===== src/rtl/lid_pkg.sv =====
// Shared definitions for the credit-based latency-insensitive channel.
// Used by the sender and the receiver-side wrappers.
package lid_pkg;

  localparam int unsigned LID_FIFO_ADDR = 2;

  function automatic int unsigned credit_width(input int unsigned fifo_addr);
    return fifo_addr + 1;
  endfunction

  // Credit count for the default receiver FIFO size
  typedef logic [LID_FIFO_ADDR:0] credit_t;

endpackage


===== src/rtl/lid_skid_buffer.sv =====
// Two-entry in-order register buffer between the producer handshake and the send stage.
// Entry 0 is always the head; not_full_o is registered from the next occupancy.
module lid_skid_buffer #(
  parameter int unsigned DATA_WIDTH = 16
) (
  input  logic                         clock,
  input  logic                         reset,
  input  logic                         push_i,
  input  logic                         pop_i,
  input  logic signed [DATA_WIDTH-1:0] data_i,
  output logic signed [DATA_WIDTH-1:0] data_o,
  output logic                         not_full_o,
  output logic                         not_empty_c
);

  logic signed [DATA_WIDTH-1:0] ent0_q, ent0_d;
  logic signed [DATA_WIDTH-1:0] ent1_q, ent1_d;
  logic [1:0]                   cnt_q, cnt_d;
  logic [1:0]                   wr_pos;
  logic                         not_full_q, not_full_d;

  // A pop shifts entry 1 forward; a push then lands behind the surviving entries
  always_comb begin
    ent0_d     = ent0_q;
    ent1_d     = ent1_q;
    wr_pos     = cnt_q;
    if (pop_i) begin
      ent0_d = ent1_q;
      wr_pos = cnt_q - 2'd1;
    end
    if (push_i) begin
      if (wr_pos == 2'd0) ent0_d = data_i;
      else                ent1_d = data_i;
    end
    cnt_d      = cnt_q + 2'(push_i) - 2'(pop_i);
    not_full_d = (cnt_d != 2'd2);
  end

  always_ff @(posedge clock or posedge reset) begin
    if (reset) begin
      ent0_q     <= '0;
      ent1_q     <= '0;
      cnt_q      <= 2'd0;
      not_full_q <= 1'b1;
    end else begin
      ent0_q     <= ent0_d;
      ent1_q     <= ent1_d;
      cnt_q      <= cnt_d;
      not_full_q <= not_full_d;
    end
  end

  assign data_o      = ent0_q;
  assign not_full_o  = not_full_q;
  assign not_empty_c = (cnt_q != 2'd0);

endmodule


===== src/rtl/credit_sender.sv =====
// Upstream end of the credit-based channel: buffers producer words and issues
// registered enqueue pulses to the receiver FIFO only while credits remain.
module credit_sender
  import lid_pkg::*;
#(
  parameter int unsigned DATA_WIDTH = 16,
  parameter int unsigned FIFO_ADDR  = 2
) (
  input  logic                         clock,
  input  logic                         reset,
  input  logic signed [DATA_WIDTH-1:0] i_data,
  input  logic                         i_valid,
  output logic                         o_ready,
  output logic signed [DATA_WIDTH-1:0] o_data,
  output logic                         o_enq,
  input  logic                         i_credit,
  output logic [FIFO_ADDR:0]           o_credits,
  output logic                         o_credit_err
);

  localparam int unsigned CW    = credit_width(FIFO_ADDR);
  localparam int unsigned DEPTH = 1 << FIFO_ADDR;
  localparam logic [CW-1:0] DEPTH_C = CW'(DEPTH);

  logic                         push_c, send_c, not_empty_c;
  logic signed [DATA_WIDTH-1:0] head_c;
  logic [CW-1:0]                cred_q, cred_d;
  logic                         err_q, err_d;
  logic                         enq_q, enq_d;
  logic signed [DATA_WIDTH-1:0] data_q, data_d;

  lid_skid_buffer #(.DATA_WIDTH(DATA_WIDTH)) u_skid (
    .clock       (clock),
    .reset       (reset),
    .push_i      (push_c),
    .pop_i       (send_c),
    .data_i      (i_data),
    .data_o      (head_c),
    .not_full_o  (o_ready),
    .not_empty_c (not_empty_c)
  );

  assign push_c = i_valid && o_ready;
  // Send decision uses only the registered count: a returned credit is usable next cycle
  assign send_c = not_empty_c && (cred_q != '0);

  always_comb begin
    cred_d = cred_q;
    err_d  = err_q;
    enq_d  = send_c;
    data_d = send_c ? head_c : data_q;
    case ({send_c, i_credit})
      2'b10: cred_d = cred_q - CW'(1);
      2'b01: begin
        if (cred_q == DEPTH_C) err_d  = 1'b1;
        else                   cred_d = cred_q + CW'(1);
      end
      default: cred_d = cred_q;
    endcase
  end

  always_ff @(posedge clock or posedge reset) begin
    if (reset) begin
      cred_q <= DEPTH_C;
      err_q  <= 1'b0;
      enq_q  <= 1'b0;
      data_q <= '0;
    end else begin
      cred_q <= cred_d;
      err_q  <= err_d;
      enq_q  <= enq_d;
      data_q <= data_d;
    end
  end

  assign o_credits    = cred_q;
  assign o_credit_err = err_q;
  assign o_enq        = enq_q;
  assign o_data       = data_q;

endmodule


===== config.mk =====
export PLATFORM = asap7
export DESIGN_NAME = credit_sender
export DESIGN_NICKNAME = d
export VERILOG_FILES = /design/src/rtl/lid_pkg.sv /design/src/rtl/lid_skid_buffer.sv /design/src/rtl/credit_sender.sv
export SDC_FILE = /design/constraint.sdc
export NUM_CORES = 1
export LEC_CHECK = 0
export ABC_AREA = 1
export BUFFER_PORTS_ARGS = -buffer_cell BUFx2_ASAP7_75t_R
export CAP_MARGIN = 10
export CORE_UTILIZATION = 55
export CORNER = WC
export DETAILED_ROUTE_END_ITERATION = 8
export GPL_TIMING_DRIVEN = 1
export PLACE_DENSITY = 0.78
export SYNTH_ARGS = -nofsm -noshare
export SYNTH_HDL_FRONTEND = slang
export SYNTH_SLANG_ARGS = --single-unit

===== constraint.sdc =====
# times in ps, capacitances in fF
create_clock -name clock -period 1130 [get_ports clock]
set_input_delay 0 -clock clock [delete_from_list [all_inputs] [get_ports clock]]
set_output_delay 0 -clock clock [all_outputs]
set_load 1 [all_outputs]

* Yosys cells after proc, flatten, opt, wreduce, memory -nomap -nowiden
Index checks and enable logic that the tools add are counted.
** Word-level totals
- Register bits :: 56
- Bits of input ports :: 20
- Word-level logic and storage cells :: 34
** Cells by class
- Add/sub/neg operators :: 5
- Eq/ne operators :: 5
- Muxes and demuxes :: 6
- Bitwise operators :: 1
- Reductions and logical operators :: 9
** Operators with widths (number)
- two-way mux 16 bit :: 3
- one-hot mux 3 bit (2 select lines) :: 1
- AND reduction 2 bit :: 3
- != test 2 bit, second input constant :: 2
- nonzero test 2 bit :: 2
- adder 3 x 1 -> 3 bit, second input constant :: 1
- equality test 3 bit, second input constant :: 1
- two-way mux 3 bit :: 1
- nonzero test 3 bit :: 1
- subtractor 3 x 1 -> 3 bit, second input constant :: 1
- adder 2 x 1 -> 2 bit :: 1
- equality test 2 x 1 -> 1 bit, second input constant :: 1
- equality test 2 bit, second input constant :: 1
- logical AND 1 bit :: 2
- logical NOT 2 bit :: 1
- two-way mux 2 bit :: 1
- subtractor 2 x 1 -> 2 bit :: 1
- subtractor 2 x 1 -> 2 bit, second input constant :: 1
- inverter 1 bit :: 1

* Logic depth before layout (Yosys ltp)
Gate-level depths: netlist (run 1).
- Word-level depth :: 6
- Depth in mapped cells :: 8
- Gate-level depth less buffers :: 7

* Modules after synthesis
Synthesis (run 1) repeated with hierarchy kept, for this count alone.
** Second synthesis, totals
- Cells, all modules :: 301
- Area total of the unflattened synthesis :: 43.638 um^2
** Modules (own cells, without submodules)
- lid_skid_buffer :: times used 1, cells each 197, area each 28.898 um^2, sequential area each 13.268 um^2
- credit_sender :: times used 1, cells each 104, area each 14.740 um^2, sequential area each 7.961 um^2

* Worst setup path before layout (run 1)
OpenSTA, ideal clock, no wires.
- Path type :: flip-flop to flip-flop
- Start point :: register cred_q[0], in the netlist o_credits[0]
- End point :: register u_skid.ent0_q[14], in the netlist u_skid.data_o[14]
- Arrival time :: 369.5 ps
- Data required time :: 1094.9 ps
- Slack :: 725.4 ps
- Stages on the path, launching flop included :: 9
- Path buffers :: 2
- Path through :: DFFASRHQNx1 > NAND2x1 > OAI21x1 > BUFx6f > BUFx4f > NOR2x1 > OA21x2 > NOR2x1 > NAND2x2
** On the way
- Word-level cells in the longest chain between the ends :: 6
- Elaborated cells on any way between the ends :: 7
- Those cells by class :: mux (4); reduce/logical (3)
** RTL lines
- start: declaration :: line credit_sender.sv:27 : logic [CW-1:0] cred_q, cred_d;
- start signal: assignment :: line credit_sender.sv:69 : cred_q <= cred_d;
- nonzero test 3 bit (*) :: line credit_sender.sv:45 : assign send_c = not_empty_c && (cred_q != '0);
- logical AND 1 bit (*) :: line credit_sender.sv:45
- two-way mux 2 bit :: line lid_skid_buffer.sv:27 : if (pop_i) begin
- logical NOT 2 bit :: line lid_skid_buffer.sv:32 : if (wr_pos == 2'd0) ent0_d = data_i;
- two-way mux 16 bit :: line lid_skid_buffer.sv:32
- two-way mux 16 bit (*) :: line lid_skid_buffer.sv:31 : if (push_i) begin
- end signal: assignment :: line lid_skid_buffer.sv:46 : ent0_q <= ent0_d;
- end: declaration :: line lid_skid_buffer.sv:16 : logic signed [DATA_WIDTH-1:0] ent0_q, ent0_d;
Every way passes the cells marked *; elsewhere a longest branch is shown, timed or not.
A chain may end at the register's enable or synchronous reset.

* Worst setup path after layout (run 1)
- Start point :: register cred_q[0], in the netlist o_credits[0]
- End point :: register u_skid.ent0_q[9], in the netlist u_skid.data_o[9]
Same word-level chain as after synthesis.

==> results.cfg, run 1 <==
[worst_hold_path]
hold_end = u_skid.data_o[1]
hp-start = i_data[1]
hp-class = input port to flop
whs_path_depth = 6

[clock_tree]
cts.htree.levels = 2
cts_resized = 0
clk_latency_ps = 88
cts_buffer_depth = 2
path_clk_slew_ps = 77
cts-root-buf = BUFx2
cts_buffers = 5
cts.sinks = 56
cts_tree = built

[synth]
synth_compound_area_frac = 0.1321
synth.avg_cell_area_sq_um = 0.1410
synth.largest_area_cell = DFFASRHQNx1
synthSimpleGateAreaFrac = 0.2862
netlist_instances = 314
syn_area_sq_um = 44.27
synth_ff_type = DFFASRHQNx1
seq_area_frac_synth = 0.4796
ys_types = 26
synth_fa_ha_area_frac = 0
synth_comb_area_leader = simple AND/OR/NAND/NOR gates
yosys-top-cells-area = DFFASRHQNx1, NOR2x1, AO21x1, NAND2x1, INVx1
ys_ff_latch = 56
yosys_warnings = 1
synth_xor_area_frac = 0.01449
async_flop_share = 1.000
synth_top_area_share = 0.4796

[power]
ir_worst_vdd_v = 0.001509
power_density_nw_per_um2 = 4910
p_leak_uw = 0.4880

[final_layout]
drive_gt1_frac = 0.3648
layout_commonest_cell = BUFx2
area_growth_pct = 24.44
fillCellCount = 422
fin_nets = 485
layout_common_cells = BUFx2, NOR2x1, DFFASRHQNx1, TIEHIx1, INVx1
antenna_cells = 0

[detailed_routing]
via_per_inst = 5.438
drt-pass1-iter-count = 4
drt_iter0_drc = 47
drt_wl_total_um = 720
detail_route.wl_per_cell_um = 1.358
vias = 2882
drc = 0
final_antenna_net_count = 0

[floorplanning]
die-area_sq_um = 120.4
rows = 32
die_h_um = 10.97
initial_core_util = 0.5750
core_sq_um = 76.98
die_w_um = 10.97
pin_count = 42

[worst_setup_path]
start_kind = flop
reg2reg_slack_ps = 461
r2r_end = u_skid.data_o[9]
path_class = flop to flop
cp.arrival_ps = 731
crit_path_end_kind = flop
reg2reg_depth = 6
worstPathRequired_ps = 1192
r2r-start = o_credits[0]
crit_path_max_fanout = 39

[sta]
rsz0062_at_grt = false
timing.hold.ws_ps = 6.023
skew_ps = 9.450
max_freq_mhz = 1496
slew_headroom = 0.1998
tightestPinTransition_ps = 256.1
setup_viol = 0
fin_crit_sh = 0.5916
final-hold-violation-count = 0
tns_ps = 0
min_period_ps = 668.5
drv_slew = 0

[global_route]
gr-total-overflow = 0
grt_pass1_wl_um = 1232
grt_pass1_vias = 2734
grt_usage = 0.07630
grt_max_degree = 40

[placed_design]
hpwl_um = 484.7
gp_congestion = 0.5579
port_buffers = 41

[run]
maxCapViolations = 0

[status]
outcome = finished, final reports clean
-- routing by layer --
layer  wire (um)  GRT usage  part of all wire  vias up
M2           286     0.1811              0.40     1517
M7             0          0                 0        -
M1             -          -                 -     1190
M5            23    0.02332             0.032        0
M3           348     0.1487              0.48      150
M6             0          0                 0        0
M4            61    0.02114             0.085       25
-- how the worst max path moves through the flow --
| stage | endpoint | from | slack (ps) | cells after the start |
|---|---|---|---|---|
| detailed placement | u_skid.data_o[9] | o_credits[0] | 473 | 6 |
| floorplan | u_skid.data_o[14] | o_credits[0] | 725 | 8 |
| global route | u_skid.data_o[9] | o_credits[0] | 432 | 6 |
| finish | u_skid.data_o[9] | o_credits[0] | 461 | 6 |
| CTS | u_skid.data_o[9] | o_credits[0] | 460 | 6 |
| global placement | u_skid.data_o[8] | o_credits[0] | 489 | 6 |
-- cell usage after synthesis (4+ instances only) --
library cell / count
XOR2x2: 4
AND2x2: 18
NAND2x2: 10
OA21x2: 17
DFFASRHQNx1: 56
INVx1: 44
NAND2x1: 28
BUFx6f: 6
NOR2x1: 68
BUFx2: 4
AO21x1: 33
OAI21x1: 6
-- sequential cells by signal (all words and copies together), names as in the netlist --
name	flops
o_credit_err	1
u_skid.data_o	16
o_credits	3
o_data	16
o_enq	1
u_skid.cnt_q	2
u_skid.ent1_q	16
u_skid.not_full_o	1
-- kinds of logic (layout without fill, tap and decap cells) --
| kind of cell | Yosys count | in the layout |
|---|---|---|
| DFF | 56 | 56 |
| and+or+nand+nor | 132 | 132 |
| other | 1 | 56 |
| AOI/OAI and AO/OA | 60 | 60 |
| buffers and inverters | 61 | 158 |
| xor gates and xnor gates | 4 | 4 |
-- power by group --
group | switching (uW) | internal [uW] | total, uW
clock network | 14.4 | 6.75 | 21.1
logic | 83.0 | 72.3 | 156
registers | 15.3 | 78.3 | 93.7
-- critical path, stage by stage (launching register included) --
cell and delay [ps]:
DFFASRHQNx1 142, NAND2x1 43, OAI21x1 127, BUFx3 139, OA21x2 116, NAND2x1 41
NAND2x2 26
-- layout make-up --
class / instances / area (sq um) / share of cell area
clock buffers: 6 / 0.5395 / 0.009794
clock inverters: 2 / 0.1750 / 0.003176
inverters: 47 / 2.143 / 0.03891
multi-input cells: 196 / 19.16 / 0.3478
flip-flops and latches: 56 / 21.23 / 0.3854
well taps: 64 / 1.866 / 0.03388
tie cells: 56 / 2.449 / 0.04447
repair buffers: 103 / 7.523 / 0.1366
-- metrics by stage --
stage / util / instance area (sq um) / instances / worst slack, ps / power [uW]
3_3_place_gp: 0.6494 / 49.99 / 462 / 489.1 / 238.0
5_1_grt: 0.7155 / 55.08 / 530 / 431.7 / 282.6
2_1_floorplan: - / 46.67 / 369 / 725.4 / 231.1
4_1_cts: 0.7098 / 54.65 / 524 / 459.9 / 271.3
3_5_place_dp: 0.6494 / 49.99 / 462 / 473.2 / 240.4
6_report: 0.7155 / 55.08 / 530 / 461.5 / 270.4
-- repair_timing --
item / 4_1_cts / 5_1_grt
endpoints found under the hold margin: 62 / 7
setup buffers: 0 / 0
hold buffers: 54 / 6
(Power assumes the default switching activity.)
==> inputs of run 2 (changes only) <==
--- a/config.mk
+++ b/config.mk
@@ -8,7 +8,7 @@
 export ABC_AREA = 1
 export BUFFER_PORTS_ARGS = -buffer_cell BUFx2_ASAP7_75t_R
 export CAP_MARGIN = 10
-export CORE_UTILIZATION = 55
+export CORE_UTILIZATION = 53
 export CORNER = WC
 export DETAILED_ROUTE_END_ITERATION = 8
 export GPL_TIMING_DRIVEN = 1
==> constraint.sdc (replaced) <==
# times in ps, capacitances in fF
create_clock -name clock -period 606 [get_ports clock]
set_input_delay 0 -clock clock [delete_from_list [all_inputs] [get_ports clock]]
set_output_delay 0 -clock clock [all_outputs]
set_load 1 [all_outputs]
==> run 2 against run 1 <==
- utilization is 3.4 points lower
- design area hardly changed
- register-to-register slack worse by 370 ps
- first-iteration DRC count is 60% higher
- die area is 3.1% higher
==> results.cfg, run 2 (synthesized netlist as in run 1, its figures left out) <==
[status]
outcome = finished, final reports clean

[clock_tree]
cts-root-buf = BUFx2
cts_buffer_depth = 2
cts_tree = built
cts.sinks = 56
path_clk_slew_ps = 71
cts_resized = 0
clk_latency_ps = 86
cts_buffers = 5
postCtsSetupBuffers = 0
cts.htree.levels = 2

[final_layout]
antenna_cells = 0
area_growth_pct = 24.47
layout_common_cells = BUFx2, NOR2x1, DFFASRHQNx1, TIEHIx1, INVx1
drive_gt1_frac = 0.3634
fin_util = 0.6816
stdcell_count = 531
layout_commonest_cell = BUFx2
fin_nets = 484

[detailed_routing]
dr_wl_m3_um = 372
drt_iter0_drc = 75
vias = 2921
final_antenna_net_count = 0
via_per_inst = 5.501
wl_m4_um = 72
detail_route.wl_per_cell_um = 1.360
drt_wl_total_um = 722
wl_m2_um = 259
drt-pass1-iter-count = 3
drc = 0

[power]
internal_power_uw = 295.2
switchingPower_uw = 210.1
p_comb_frac = 0.576
pwr-share-clk = 0.078
swShare = 0.4154
power_density_nw_per_um2 = 9179
ir_worst_vdd_v = 0.004007
p_leak_uw = 0.4880
power_frac_seq = 0.346

[worst_setup_path]
worstPathRequired_ps = 667
cp.arrival_ps = 572
crit_path_end_kind = flop
worstSetupStartpoint = o_credits[0]
crit_path_max_fanout = 32
reg2reg_depth = 6
start_kind = flop
crit_end = u_skid.ent1_q[5]
path_class = flop to flop
r2r-start = o_credits[0]
r2r_end = u_skid.ent1_q[5]
reg2reg_slack_ps = 96

[floorplanning]
initial_core_util = 0.5476
die-area_sq_um = 124.1
core_sq_um = 80.83
pin_count = 42
die_h_um = 11.14
rows = 33
die_w_um = 11.14

[sta]
slew_headroom = 0.2749
rsz0062_at_grt = false
skew_ps = 9.251
tightestPinTransition_ps = 232.0
setup_viol = 0
max_freq_mhz = 1959
layout_setup_ws_ps = 95.56
tns_ps = 0
final-hold-violation-count = 0
fin_crit_sh = 0.8423
drv_slew = 0
min_period_ps = 510.4

[global_route]
grt_pass1_vias = 2942
grt_pass1_wl_um = 1250
grt_usage = 0.07595
grt_max_degree = 42
gr-total-overflow = 0

[placed_design]
hpwl_um = 496.1
port_buffers = 41
post-place-ws_ps = 130.3
gp_congestion = 0.5199
dp.cells = 466

[worst_hold_path]
hp-class = input port to asynchronous set/reset pin

[run]
maxCapViolations = 0
==> run 2: timing repair <==
| item | CTS | global route |
|---|---|---|
| setup endpoints to repair | 0 | 0 |
| hold endpoints to repair | 75 | 0 |
| hold buffers | 57 | 0 |
==> run 2: final cells by class <==
| type | instances | area (sq um) |
|---|---|---|
| Tie cell | 56 | 2.449 |
| Clock inverter | 1 | 0.07290 |
| Timing Repair Buffer | 102 | 7.480 |
| Sequential cell | 56 | 21.23 |
| Multi-Input combinational cell | 196 | 19.16 |
| Tap cell | 66 | 1.925 |
| Inverter | 47 | 2.143 |
| Clock buffer | 7 | 0.6415 |
| Fill cell | 459 | 25.73 |
==> run 2: worst min-delay path by stage <==
| stage | startpoint | to | slack (ps) | depth (start not counted) |
|---|---|---|---|---|
| finish | reset | u_skid.not_full_o | 6 | 6 |
| global route | i_data[0] | u_skid.data_o[0] | 3 | 6 |
| CTS | i_data[1] | u_skid.data_o[1] | 3 | 6 |
| detailed placement | i_data[5] | u_skid.ent1_q[5] | 39 | 2 |
| global placement | i_data[13] | u_skid.ent1_q[13] | 38 | 2 |
| floorplan | i_data[0] | u_skid.ent1_q[0] | 11 | 1 |
==> run 2: power by group through the flow <==
stage / logic (uW) / clock network (uW) / registers [uW]
3_5_place_dp: 272 / 0 / 178
6_report: 291 / 39.2 / 175
5_1_grt: 309 / 41.5 / 178
3_3_place_gp: 269 / 0 / 177
2_1_floorplan: 256 / 0 / 175
4_1_cts: 292 / 40.0 / 175
==> run 2: layer usage <==
metal | part of all wire | vias to the layer above | GRT usage
M7 | 0 | - | 0
M6 | 0 | 0 | 0
M5 | 0.025 | 0 | 0.01798
M4 | 0.10 | 23 | 0.02384
M3 | 0.52 | 148 | 0.1666
M2 | 0.36 | 1562 | 0.1598
M1 | - | 1188 | -
==> run 2: stage by stage <==
step | hold slack [ps] | power, uW | area, sq um
5_1_grt | 3.210 | 527.9 | 55.10
4_1_cts | 3.376 | 507.3 | 55.10
3_5_place_dp | 39.20 | 449.7 | 50.23
2_1_floorplan | 10.59 | 430.6 | 46.67
6_report | 6.003 | 505.7 | 55.10
3_3_place_gp | 38.21 | 445.6 | 50.23
==> run 2: worst max-delay path, stage by stage, from the launching register on <==
cell and delay, ps:
DFFASRHQNx1 143, NAND3x2 33, OAI21x1 64, BUFx2 78, AND2x4 85, AO21x1 46, BUFx2 27
==> inputs of run 3 (changes only) <==
==> constraint.sdc (replaced) <==
# times in ps, capacitances in fF
create_clock -name clock -period 465 [get_ports clock]
set_input_delay 0 -clock clock [delete_from_list [all_inputs] [get_ports clock]]
set_output_delay 0 -clock clock [all_outputs]
set_load 1 [all_outputs]
==> run 3 against run 2 <==
- sequential power up 27%
- first-iteration DRC count up 69%
- largest cell class unchanged
- clock skew up 0.71 ps
- total power up 31%
- flip-flop and latch count unchanged
==> results.cfg, run 3 (synthesized netlist as in run 1, its figures left out) <==
[placed_design]
hpwl_um = 484.6
gp_congestion = 0.5218
dp.cells = 475
port_buffers = 41

[floorplanning]
initial_core_util = 0.5476
die_w_um = 11.14
die_h_um = 11.14
core_sq_um = 80.83
die-area_sq_um = 124.1
rows = 33
pin_count = 42

[clock_tree]
path_clk_slew_ps = 70
cts.htree.levels = 2
cts_resized = 0
cts_tree = built
cts.sinks = 56
cts_buffers = 5
cts_buffer_depth = 2
cts-root-buf = BUFx2
clk_latency_ps = 86

[power]
total_power_uw = 663.8
power_frac_seq = 0.337
pwr-share-clk = 0.074
p_comb_frac = 0.589
p_leak_uw = 0.4924
internal_power_uw = 389.4
swShare = 0.4126
switchingPower_uw = 273.9
power_density_nw_per_um2 = 11970
ir_worst_vdd_v = 0.003879

[sta]
max_freq_mhz = 2321
min_period_ps = 430.8
tns_ps = 0
slew_headroom = 0.3065
skew_ps = 9.962
rsz0062_at_grt = false
final-hold-violation-count = 0
timing.hold.ws_ps = 8.496
setup_viol = 0
drv_slew = 0
fin_crit_sh = 0.9264
tightestPinTransition_ps = 221.9

[final_layout]
antenna_cells = 0
area_growth_pct = 25.26
layout_commonest_cell = BUFx2
fin_util = 0.6860
fin_nets = 490
layout_common_cells = BUFx2, NOR2x1, DFFASRHQNx1, TIEHIx1, INVx1
drive_gt1_frac = 0.3702
stdcell_count = 536

[detailed_routing]
drt-pass1-iter-count = 2
via_per_inst = 5.496
wl_m4_um = 65
detail_route.wl_per_cell_um = 1.308
drc = 0
drt_wl_total_um = 701
dr_wl_m3_um = 349
final_antenna_net_count = 0
vias = 2946
drt_iter0_drc = 127
wl_m2_um = 270

[worst_setup_path]
crit_path_max_fanout = 16
crit_path_end_kind = flop
worstPathRequired_ps = 523
critPathTopFamily = compound AO/OA/AOI/OAI gates
worst-path-buf-inv = 1
path_class = flop to flop
crit_slowest_cell = DFFASRHQNx1
crit_path_max_incr_delay_ps = 132
start_kind = flop
crit_chain = INVx2, OAI21x1, OA21x2, NAND2x1, NAND2x2
cp.arrival_ps = 488

[global_route]
grt_usage = 0.07546
gr-total-overflow = 0
grt_pass1_vias = 2927
grt_max_degree = 50
grt_pass1_wl_um = 1246

[status]
outcome = finished, final reports clean

[worst_hold_path]
hp-class = input port to asynchronous set/reset pin

[run]
maxCapViolations = 0
## run 3: changes by cell type in the layout (fill, tap and decap cells not counted), sizes merged
| cell | change |
|---|---|
| BUF | +5 |
## run 3: final timing paths
path / from / endpoint / slack, ps / cells past startpoint
hold / removal: reset / o_enq / 8 / 4
setup reg to reg: o_credits[2] / u_skid.data_o[13] / 34 / 5
max in group asynchronous: reset / u_skid.data_o[1] / 309 / 5
setup / recovery: o_credits[2] / u_skid.data_o[13] / 34 / 5
hold reg to reg: o_data[7] / o_data[7] / 99 / 2
min in group clock: i_data[12] / u_skid.data_o[12] / 9 / 6
## run 3: power groups by stage
| stage | logic (uW) | clock network (uW) | registers (uW) |
|---|---|---|---|
| after floorplan | 333 | 0 | 228 |
| after global placement | 362 | 0 | 226 |
| after detailed placement | 366 | 0 | 227 |
| after CTS | 392 | 50.9 | 224 |
| after global routing | 415 | 53.2 | 227 |
| final | 391 | 49.3 | 223 |
## run 3: what timing repair did
| action | CTS | global route |
|---|---|---|
| setup buffers | 0 | 0 |
| endpoints found under the setup margin | 0 | 0 |
| hold endpoints to repair | 86 | 0 |
| hold buffers | 54 | 0 |
## run 3: through the flow
stage,cell area [sq um],worst slack (ps)
after CTS,55.45,34.48
after floorplan,46.67,60.41
final,55.45,34.21
after global routing,55.45,16.51
after detailed placement,50.86,45.51
after global placement,50.86,55.68
## run 3: layout make-up
type                       instances  area, sq um
clock buffer                       6       0.5686
fill                             453        25.38
inverter                          47        2.143
timing repair buffer             108        7.888
tap                               66        1.925
tie                               56        2.449
multi-input combinational        196        19.16
sequential                        56        21.23
clock inverter                     1      0.08748
## run 3: routing by layer
layer  share of wire  up-vias  GRT usage
M4             0.093       24    0.02286
M3              0.50      144     0.1581
M6                 0        0          0
M2              0.39     1579     0.1715
M1                 -     1199          -
M7                 0        -          0
M5             0.021        0    0.01459
## run 3: worst reg2reg max path, stage by stage (launching register included)
cell and delay (ps):
DFFASRHQNx1 132, INVx2 37, OAI21x1 60, OA21x2 104
NAND2x1 45, NAND2x2 26
